--- src/rtl/io_periph.sv ---
// io_periph: memory-mapped board I/O (LEDs, seven-segment digits, debounced switches, cycle timer)
// Rev 1.0 - initial release
`default_nettype none

module io_periph #(
  parameter int DEBOUNCE_CYCLES = 16
) (
  input  logic        i_clk,
  input  logic        i_reset,
  input  logic [31:0] i_addr,
  input  logic [31:0] i_wdata,
  input  logic        i_wren,
  input  logic [3:0]  i_be,
  output logic [31:0] o_rdata,
  output logic        o_hit,
  input  logic [31:0] i_io_sw,
  output logic [31:0] o_io_ledr,
  output logic [31:0] o_io_ledg,
  output logic [6:0]  o_io_hex0,
  output logic [6:0]  o_io_hex1,
  output logic [6:0]  o_io_hex2,
  output logic [6:0]  o_io_hex3,
  output logic [6:0]  o_io_hex4,
  output logic [6:0]  o_io_hex5,
  output logic [6:0]  o_io_hex6,
  output logic [6:0]  o_io_hex7
);

  localparam int              CNT_W    = (DEBOUNCE_CYCLES > 1) ? $clog2(DEBOUNCE_CYCLES) : 1;
  localparam logic [CNT_W-1:0] CNT_LAST = CNT_W'(DEBOUNCE_CYCLES - 1);
  localparam logic [31:0]     HEX_RST  = 32'h7F7F7F7F;

  logic [31:0] ledr, ledg, hexlo, hexhi, timer;
  logic [31:0] sync1, sync2, sync2_prev, sw_stable;
  logic [CNT_W-1:0] cnt;

  // Only the 4 KiB page number selects a register; the page offset is don't-care.
  logic [19:0] page;
  logic        sel_ledr, sel_ledg, sel_hexlo, sel_hexhi, sel_sw, sel_timer;
  logic        unused_addr;

  assign page        = i_addr[31:12];
  assign unused_addr = ^i_addr[11:0];
  assign sel_ledr    = (page == 20'h10000);
  assign sel_ledg    = (page == 20'h10001);
  assign sel_hexlo   = (page == 20'h10002);
  assign sel_hexhi   = (page == 20'h10003);
  assign sel_sw      = (page == 20'h10010);
  assign sel_timer   = (page == 20'h10012);
  assign o_hit       = sel_ledr | sel_ledg | sel_hexlo | sel_hexhi | sel_sw | sel_timer;

  function automatic logic [31:0] be_merge(input logic [31:0] old_val,
                                           input logic [31:0] new_val,
                                           input logic [3:0]  be);
    logic [31:0] res;
    res = old_val;
    for (int b = 0; b < 4; b++) begin
      if (be[b]) res[8*b +: 8] = new_val[8*b +: 8];
    end
    return res;
  endfunction

  always_ff @(posedge i_clk or posedge i_reset) begin
    if (i_reset) begin
      ledr  <= '0;
      ledg  <= '0;
      hexlo <= HEX_RST;
      hexhi <= HEX_RST;
      timer <= '0;
    end else begin
      if (i_wren && sel_ledr)  ledr  <= be_merge(ledr, i_wdata, i_be);
      if (i_wren && sel_ledg)  ledg  <= be_merge(ledg, i_wdata, i_be);
      // Segment bit 7 of each byte has no digit behind it, so it is held at 0.
      if (i_wren && sel_hexlo) hexlo <= be_merge(hexlo, i_wdata, i_be) & HEX_RST;
      if (i_wren && sel_hexhi) hexhi <= be_merge(hexhi, i_wdata, i_be) & HEX_RST;
      if (i_wren && sel_timer) timer <= i_wdata;
      else                     timer <= timer + 32'd1;
    end
  end

  // Two-flop synchroniser followed by a whole-vector debounce qualifier.
  always_ff @(posedge i_clk or posedge i_reset) begin
    if (i_reset) begin
      sync1      <= '0;
      sync2      <= '0;
      sync2_prev <= '0;
      sw_stable  <= '0;
      cnt        <= '0;
    end else begin
      sync1      <= i_io_sw;
      sync2      <= sync1;
      sync2_prev <= sync2;
      if (sync2 != sync2_prev) begin
        cnt <= '0;
      end else if (sync2 == sw_stable) begin
        cnt <= '0;
      end else if (cnt == CNT_LAST) begin
        sw_stable <= sync2;
        cnt       <= '0;
      end else begin
        cnt <= cnt + 1'b1;
      end
    end
  end

  always_comb begin
    o_rdata = '0;
    if (sel_ledr)       o_rdata = ledr;
    else if (sel_ledg)  o_rdata = ledg;
    else if (sel_hexlo) o_rdata = hexlo;
    else if (sel_hexhi) o_rdata = hexhi;
    else if (sel_sw)    o_rdata = sw_stable;
    else if (sel_timer) o_rdata = timer;
  end

  assign o_io_ledr = ledr;
  assign o_io_ledg = ledg;
  assign o_io_hex0 = hexlo[6:0];
  assign o_io_hex1 = hexlo[14:8];
  assign o_io_hex2 = hexlo[22:16];
  assign o_io_hex3 = hexlo[30:24];
  assign o_io_hex4 = hexhi[6:0];
  assign o_io_hex5 = hexhi[14:8];
  assign o_io_hex6 = hexhi[22:16];
  assign o_io_hex7 = hexhi[30:24];

endmodule

`default_nettype wire

--- config.mk ---
export PLATFORM = asap7
export DESIGN_NAME = io_periph
export DESIGN_NICKNAME = d
export VERILOG_FILES = /design/src/rtl/io_periph.sv
export SDC_FILE = /design/constraint.sdc
export NUM_CORES = 1
export LEC_CHECK = 0
export BUFFER_PORTS_ARGS = -buffer_cell BUFx2_ASAP7_75t_R
export CORE_MARGIN = 1.5
export CORE_UTILIZATION = 53
export CORNER = BC
export CTS_BUF_LIST = BUFx4_ASAP7_75t_R
export DETAILED_ROUTE_END_ITERATION = 10
export GPL_TIMING_DRIVEN = 1
export PLACE_DENSITY = 0.88
export SLEW_MARGIN = 40
export SYNTH_ARGS = -nofsm -noshare
export SYNTH_HDL_FRONTEND = slang
export SYNTH_SLANG_ARGS = --single-unit
--- constraint.sdc ---
# times in ps, capacitances in fF
create_clock -name i_clk -period 940 [get_ports i_clk]
set_input_delay 188 -clock i_clk [delete_from_list [all_inputs] [get_ports i_clk]]
set_output_delay 188 -clock i_clk [all_outputs]
set_load 0.5 [all_outputs]
==> results of run 1 <==
[cells in the final DEF, fill, tap and decap left out, drive strengths merged, types with 9 or more instances in the layout]
| cell type | n |
|---|---|
| OR3 | 39 |
| DFFASRHQN | 284 |
| OA222 | 16 |
| INV | 218 |
| AO32 | 11 |
| AO21 | 87 |
| OAI21 | 12 |
| AOI21 | 42 |
| OR4 | 26 |
| XNOR2 | 37 |
| TIEHI | 284 |
| OA21 | 202 |
| NAND2 | 180 |
| AND4 | 9 |
| BUF | 314 |
| OR2 | 22 |
| AND2 | 25 |
| NOR2 | 20 |
| XOR2 | 37 |
[worst paths after layout]
kind                            start            end  slack, ps
max reg2reg                  sync2[1]  sw_stable[11]        542
min reg2reg                  sync1[3]       sync2[3]         29
min in group asynchronous     i_reset   o_io_ledr[1]        126
max                        i_addr[13]     o_rdata[9]        234
max in group asynchronous     i_reset      hexlo[16]        647
min                          sync1[3]       sync2[3]         29
[sequential cells by signal (all words and copies together) (netlist names)]
register and flops:
o_io_ledg 32, sync2 32, hexhi 28, sync2_prev 32
o_io_ledr 32, cnt 4, sw_stable 32, sync1 32
hexlo 28, timer 32
[synth_stat cells (all sizes together)]
| master | instances |
|---|---|
| DFFASRHQN | 284 |
| AND2 | 25 |
| AND4 | 9 |
| XOR2 | 37 |
| AO21 | 87 |
| OAI21 | 12 |
| OA211 | 5 |
| AO22 | 2 |
| BUF | 73 |
| OR2 | 22 |
| AO221 | 5 |
| INV | 203 |
| NOR2 | 20 |
| XNOR2 | 37 |
| OR5 | 7 |
| OA21 | 202 |
| AO32 | 11 |
| AOI22 | 6 |
| OR3 | 39 |
| NAND2 | 180 |
| AND5 | 1 |
| AND3 | 7 |
| AOI21 | 42 |
| TIEHI | 1 |
| OA222 | 16 |
| NOR3 | 1 |
| OR4 | 26 |
[worst max-delay path: stages]
cell and delay [ps]:
BUFx2 24, BUFx3 48, NAND2x1 75, OR3x1 61, OA222x2 46, AOI21x1 7
BUFx2 19
[per-layer routing]
metal  GRT usage, %  vias up  wire [microns]
M1                -     5187               -
M4            3.247      213             663
M3            22.71     1387            2387
M7                0        -               0
M2            25.36     8049            1577
M6                0        0               0
M5            2.869        4             201
[final cells by class]
class	count	area (sq um)	area share, %
clock inverter	15	0.9331	0.3845
clock buffer	64	6.532	2.692
tie	284	12.42	5.119
tap	144	4.199	1.730
timing repair buffer	250	18.62	7.673
inverter	203	8.952	3.689
multi-input combinational	799	83.34	34.34
sequential	284	107.7	44.37
[power breakdown]
part           switching [W]  internal, W
combinational      0.0000429    0.0000285
sequential        0.00000737     0.000359
clock               0.000166     0.000166
[per-stage QoR]
stage                power, W  hold WS (ps)  std cells
CTS                 0.0007696         29.17       2043
global placement    0.0004432         31.14       1963
global route        0.0007915         30.07       2043
detailed placement  0.0004446         31.05       1964
floorplan           0.0004286         30.83       1643
finish              0.0007692         29.01       2043
[kinds of logic (layout without fill, tap and decap cells)]
logic type | Yosys count | after routing | synth area share (%)
compound gates | 388 | 388 | 19.92
xor+xnor | 74 | 74 | 5.759
buf+inv | 276 | 532 | 7.329
flops | 284 | 284 | 52.24
other cells | 1 | 284 | 0.02122
simple gates | 337 | 337 | 14.73
==> results.cfg, run 1 <==
[run_status]
outcome = finished, final reports clean

[timing]
slew_headroom_pct = 39.98
rsz0062_at_grt = no
worst_pin_slew_ps = 192.1
finalSetupViolations = 0
period_share_pct = 75.10
timing.fmax_ghz = 1.417
finalHoldViolCount = 0
timing.final.max_slew_violations = 0
min_period_ps = 706.0
setup_ws_ps = 234.0
fin_worst_skew_ps = 4.774
setup_tns_ps = 0

[synth]
yosys.area.top_type = DFFASRHQNx1
synth_seq_cells = 284
syn-cell-area_sq_um = 206.1
yosysSeqAreaShare_pct = 52.24
syn_avg_cell_area_sq_um = 0.1515
synth_top_area_share_pct = 52.24
synth_area_leaders = DFFASRHQNx1 52%, OA21x2 10%, NAND2x1 7.6%, INVx1 4.3%, AO21x1 3.7%
synth_cells = 1360
netlist-cell-type-count = 32
ys_warn_count = 1

[clock_network]
cts_setup_buffers = 0
cts-hold-fix-buffers = 0
cts_resized = 0
cts_tree = done
cts_inserted_buffers = 47
cts_max_level = 2
clock-sinks = 284
clk_pin_slew_ps = 13
clockBufferDepth = 3
root_buffer = BUFx4
clk_latency_ps = 75

[drt]
dr.pass1.iters = 4
vias = 14840
drt_iter0_markers = 456
drt-total-wl_microns = 4830
drcViolationCount = 0
wl_per_cell_microns = 2.364
vias_per_cell = 7.264
antenna_left = 0

[job]
maxCapViolCount = 0

[placement]
place_hpwl_microns = 3576
post-place-ws_ps = 271.4
placed_area_sq_um = 235.2
gp_congestion = 0.5992
numPortBuffers = 243

[die]
fp.dieW_microns = 22.72
start_util_pct = 53.93
die_h_microns = 22.72
ioPinCount = 256
dieArea_sq_um = 516.2
rows = 72
core_area_sq_um = 382.1

[worst_hold_path]
worstHoldPathCells = 1
hold_class = reg -> reg

[critical_path]
worstPathMaxFanout = 68
ff2ff_path_depth = 6
critical_path_class = in -> out
crit_arrival_ps = 518
end_kind = output pin
crit_required_ps = 752
cp-start-kind = input pin

[power_and_ir_drop]
p_leak_nw = 140.7
peakVddDrop_v = 0.0009995
power_density_nw_per_um2 = 3170

[grt]
grt.total_usage_pct = 11.04
grt_max_degree = 83
grt_pass1_wl_microns = 7269
grt_overflow = 0
grt_pass1_vias = 13293

[cells_and_area]
area_growth_syn_to_layout_pct = 17.74
final_area_sq_um = 242.7
final_core_util_pct = 63.50
antennaDiodeCount = 0
drive_gt1_share_pct = 35.76
layout.nets = 1972
n_fill_cell = 1811
Note: power is estimated with default switching activity, not from simulation.
==> run 2: changes to the inputs <==
==> constraint.sdc (replaced) <==
# times in ps, capacitances in fF
create_clock -name i_clk -period 648 [get_ports i_clk]
set_input_delay 129.6 -clock i_clk [delete_from_list [all_inputs] [get_ports i_clk]]
set_output_delay 129.6 -clock i_clk [all_outputs]
set_load 0.5 [all_outputs]
==> run 2 against run 1 <==
Net effect: critical path depth grew 1; sequential power grew 45%; count of clock-buffer cells in the layout shrank 2; largest power group unchanged; critical endpoint is now o_rdata[22]; combinational power grew 44%.
==> results.cfg, run 2 (synthesis gave the netlist of run 1 again) <==
[placement]
placed_area_sq_um = 235.0
place_hpwl_microns = 3524
numPortBuffers = 243
gp_congestion = 0.5987

[die]
start_util_pct = 53.93
die_h_microns = 22.72
dieArea_sq_um = 516.2
fp.dieW_microns = 22.72
rows = 72
core_area_sq_um = 382.1
ioPinCount = 256

[cells_and_area]
seqCellArea_sq_um = 107.7
drive_gt1_share_pct = 35.70
area_growth_syn_to_layout_pct = 17.72
final_area_sq_um = 242.6
layout.nets = 1975
multi_input_area_sq_um = 83.28
antennaDiodeCount = 0
layout_common_cells = 284 x DFFASRHQNx1, 284 x TIEHIx1, 243 x BUFx2
n_fill_cell = 1811

[drt]
antenna_left = 0
wl_per_cell_microns = 2.353
vias = 14638
drt-total-wl_microns = 4807
drt_iter0_markers = 416
drcViolationCount = 0
dr.pass1.iters = 4
vias_per_cell = 7.165

[power_and_ir_drop]
power_density_nw_per_um2 = 4567
p_leak_nw = 140.8
power_frac_comb_pct = 9.3
seqPwrFrac_pct = 48.0
finalPower_w = 0.001108
p_clk_share_pct = 42.7
intPower_w = 0.0007947
peakVddDrop_v = 0.001671
netSwitchingFraction_pct = 28.25
switching_power_w = 0.0003130

[grt]
globalRoute.busiestLayer = M2
use_m3_pct = 22.48
grt_pass1_wl_microns = 7285
grt_max_degree = 107
grt_overflow = 0
grt_pass1_vias = 13189
grtUsagem4_pct = 3.489
grt.total_usage_pct = 11.07
m2_usage_pct = 25.46

[timing]
finalSetupViolations = 0
rsz0062_at_grt = no
fin_hold_ws_ps = 28.76
setup_tns_ps = 0
worst_pin_slew_ps = 183.4
finalHoldViolCount = 0
timing.final.max_slew_violations = 0
period_share_pct = 83.53
timing.fmax_ghz = 1.847
slew_headroom_pct = 42.69
fin_worst_skew_ps = 5.900
min_period_ps = 541.3

[run_status]
outcome = finished, final reports clean

[clock_network]
cts_max_level = 2
root_buffer = BUFx4
cts_tree = done
cts_inserted_buffers = 48
clk_latency_ps = 76
cts_setup_buffers = 0
clockBufferDepth = 3
clock-sinks = 284
clk_pin_slew_ps = 14
cts_resized = 0
cts-hold-fix-buffers = 0

[critical_path]
path_buf_inv = 2
cp_top_family = simple AND/OR/NAND/NOR gates
critical_path_class = in -> out
worstPathMaxFanout = 26
rrSetupSlack_ps = 226
end_kind = output pin
crit_required_ps = 518
cp-start-kind = input pin
crit_arrival_ps = 412
crit_chain = BUFx2 -> OR4x1 -> OR5x1 -> OR3x2 -> OR3x1 -> OA222x2 -> AOI21x1 -> BUFx2
cp_common_cell = BUFx2
cpPeakStageDelay_ps = 67
cp_slowest_cell = OR3x1

[job]
maxCapViolCount = 0

[worst_hold_path]
hold_class = reg -> reg
[run 2: changes by cell type in the layout (fill, tap and decap cells not counted)]
cell | previous run | this run
BUFx6f | 1 | 2
NOR2x2 | 1 | 0
INVx2 | 12 | 13
BUFx3 | 5 | 6
BUFx4 | 64 | 62
NOR2x1 | 19 | 20
INVx3 | 2 | 1
[run 2: power by group through the flow]
stage / sequential, W / combinational (W) / clock, W
after floorplan: 0.000547 / 0.0000748 / 0
after global placement: 0.000543 / 0.0000996 / 0
after detailed placement: 0.000544 / 0.000101 / 0
after CTS: 0.000531 / 0.000101 / 0.000477
after global routing: 0.000532 / 0.000109 / 0.000501
final: 0.000531 / 0.000103 / 0.000473
[run 2: path summary, 6_finish.rpt]
path	startpoint	end	cells past startpoint
max	i_addr[27]	o_rdata[22]	8
min in group asynchronous	i_reset	sync1[4]	2
max in group asynchronous	i_reset	hexlo[19]	3
min	sync1[14]	sync2[14]	1
min reg2reg	sync1[14]	sync2[14]	1
max reg2reg	sync2[9]	sw_stable[30]	7
[run 2: through the flow]
stage               std cells  worst slack (ps)  utilization, %
finish                   2043             106.7           63.49
global route             2043             102.8           63.49
CTS                      2042             111.4           63.41
detailed placement       1965             111.8           61.51
global placement         1965             115.7           61.51
floorplan                1643             115.8               -
[run 2: final cells by class]
class                   instances  share of cell area, %
flip-flops and latches        284                  44.38
multi-input cells             799                  34.33
repair buffers                252                  7.770
tie cells                     284                  5.120
inverters                     203                  3.690
clock buffers                  62                  2.608
well taps                     144                  1.731
clock inverters                15                 0.3786
[run 2: routing by layer]
metal	share of wire (%)	routed length [microns]
M2	33	1578
M3	49	2333
M4	14	680
M5	4.5	214
M6	0.021	1
M7	0	0
==> run 3: changes to the inputs <==
==> constraint.sdc (replaced) <==
# times in ps, capacitances in fF
create_clock -name i_clk -period 450 [get_ports i_clk]
set_input_delay 90 -clock i_clk [delete_from_list [all_inputs] [get_ports i_clk]]
set_output_delay 90 -clock i_clk [all_outputs]
set_load 0.5 [all_outputs]
==> run 3 against run 2 <==
Net effect: global-route usage increased by 0.081 points; worst hold slack worse by 15 ps; count of clock-buffer cells in the layout grew 10; total power increased by 48%; sequential power grew 44%; cell count grew 0.73%; register-to-register slack worse by 91 ps; first-iteration DRC count shrank 18%; clock skew is 0.36 ps lower; highest routed layer unchanged; non-clock buffer count up 12; sequential share of layout area shrank 0.35 points.
==> results.cfg, run 3 (synthesis gave the netlist of run 1 again) <==
[run_status]
outcome = finished, final reports clean

[die]
rows = 72
fp.dieW_microns = 22.72
core_area_sq_um = 382.1
die_h_microns = 22.72
start_util_pct = 53.93
ioPinCount = 256
dieArea_sq_um = 516.2

[worst_hold_path]
hold_class = in -> reg

[critical_path]
cp-start-kind = input pin
end_kind = output pin
worstPathMaxFanout = 16
crit_arrival_ps = 354
critical_path_class = in -> out
crit_required_ps = 360

[grt]
grt_pass1_vias = 13324
grt_max_degree = 103
grt_pass1_wl_microns = 7313
grt_overflow = 0
grt.total_usage_pct = 11.15

[clock_network]
clockBufferDepth = 3
cts_max_level = 2
clk_pin_slew_ps = 13
root_buffer = BUFx4
cts_tree = done
cts-hold-fix-buffers = 0
clk_latency_ps = 75
clock-sinks = 284
cts_resized = 0
cts_setup_buffers = 0
cts_inserted_buffers = 48

[placement]
place_hpwl_microns = 3636
numPortBuffers = 243
dpl.cell_count = 1976
gp_congestion = 0.6047

[cells_and_area]
layout.nets = 1987
antennaDiodeCount = 0
layout_common_cells = 284 x DFFASRHQNx1, 284 x TIEHIx1, 243 x BUFx2
fin_cells = 2058
drive_gt1_share_pct = 36.21
area_growth_syn_to_layout_pct = 18.67

[timing]
fin_hold_ws_ps = 14.16
timing.fmax_ghz = 2.253
setup_tns_ps = 0
timing.final.max_slew_violations = 0
rsz0062_at_grt = no
fin_worst_skew_ps = 5.545
worst_pin_slew_ps = 158.6
period_share_pct = 98.61
finalSetupViolations = 0
finalHoldViolCount = 0
slew_headroom_pct = 50.44
min_period_ps = 443.8

[drt]
antenna_left = 0
drcViolationCount = 0
wl_per_cell_microns = 2.353
drt-total-wl_microns = 4843
drt_iter0_markers = 343
vias = 14828
dr.pass1.iters = 4
vias_per_cell = 7.205

[power_and_ir_drop]
peakVddDrop_v = 0.001980
p_leak_nw = 143.0
power_density_nw_per_um2 = 6692
finalPower_w = 0.001637

[job]
maxCapViolCount = 0
-- run 3: critical path, stage by stage --
cell     delay [ps]
BUFx2            11
OR4x1            25
OR5x1            46
OR3x2            45
OR3x1            63
OA222x2          45
AOI21x1           9
BUFx2            15
-- run 3: routing by layer --
layer | GRT usage, % | wire [microns] | vias to the layer above | part of all wire (%)
M1 | - | - | 5217 | -
M2 | 25.31 | 1572 | 8110 | 32
M3 | 22.77 | 2390 | 1283 | 49
M4 | 3.398 | 648 | 214 | 13
M5 | 3.346 | 227 | 4 | 4.7
M6 | 0 | 3 | 0 | 0.062
M7 | 0 | 0 | - | 0
-- run 3: stage by stage --
step | worst slack (ps) | instance area, sq um | utilization [%]
6_report | 6.236 | 244.6 | 64.00
2_1_floorplan | 76.82 | 218.5 | -
4_1_cts | 13.06 | 243.9 | 63.84
3_3_place_gp | 15.45 | 236.1 | 61.78
3_5_place_dp | 13.76 | 236.1 | 61.78
5_1_grt | 5.005 | 244.6 | 64.00
-- run 3: worst paths after layout --
path / startpoint / end / slack [ps] / depth (start not counted)
min in group asynchronous: i_reset / o_io_ledr[0] / 19 / 2
min: i_io_sw[31] / sync1[31] / 14 / 1
min reg2reg: sync1[7] / sync2[7] / 27 / 1
max in group asynchronous: i_reset / hexhi[24] / 281 / 4
max: i_addr[27] / o_rdata[22] / 6 / 8
max reg2reg: sync2[1] / sw_stable[6] / 135 / 7
-- run 3: power by group --
| group | internal [W] | leakage (nW) | switching [W] |
|---|---|---|---|
| Combinational | 0.0000601 | 103 | 0.0000907 |
| Sequential | 0.000749 | 34.2 | 0.0000153 |
| Clock | 0.000383 | 5.79 | 0.000339 |
| Total | 0.00119 | 143 | 0.000445 |
-- run 3: cell type report --
type | instances | area [sq um]
repair buffers | 264 | 20.19
flip-flops and latches | 284 | 107.7
inverters | 203 | 8.952
tie cells | 284 | 12.42
fillers | 1842 | 137.5
multi-input cells | 799 | 83.28
clock inverters | 8 | 0.5103
well taps | 144 | 4.199
clock buffers | 72 | 7.348
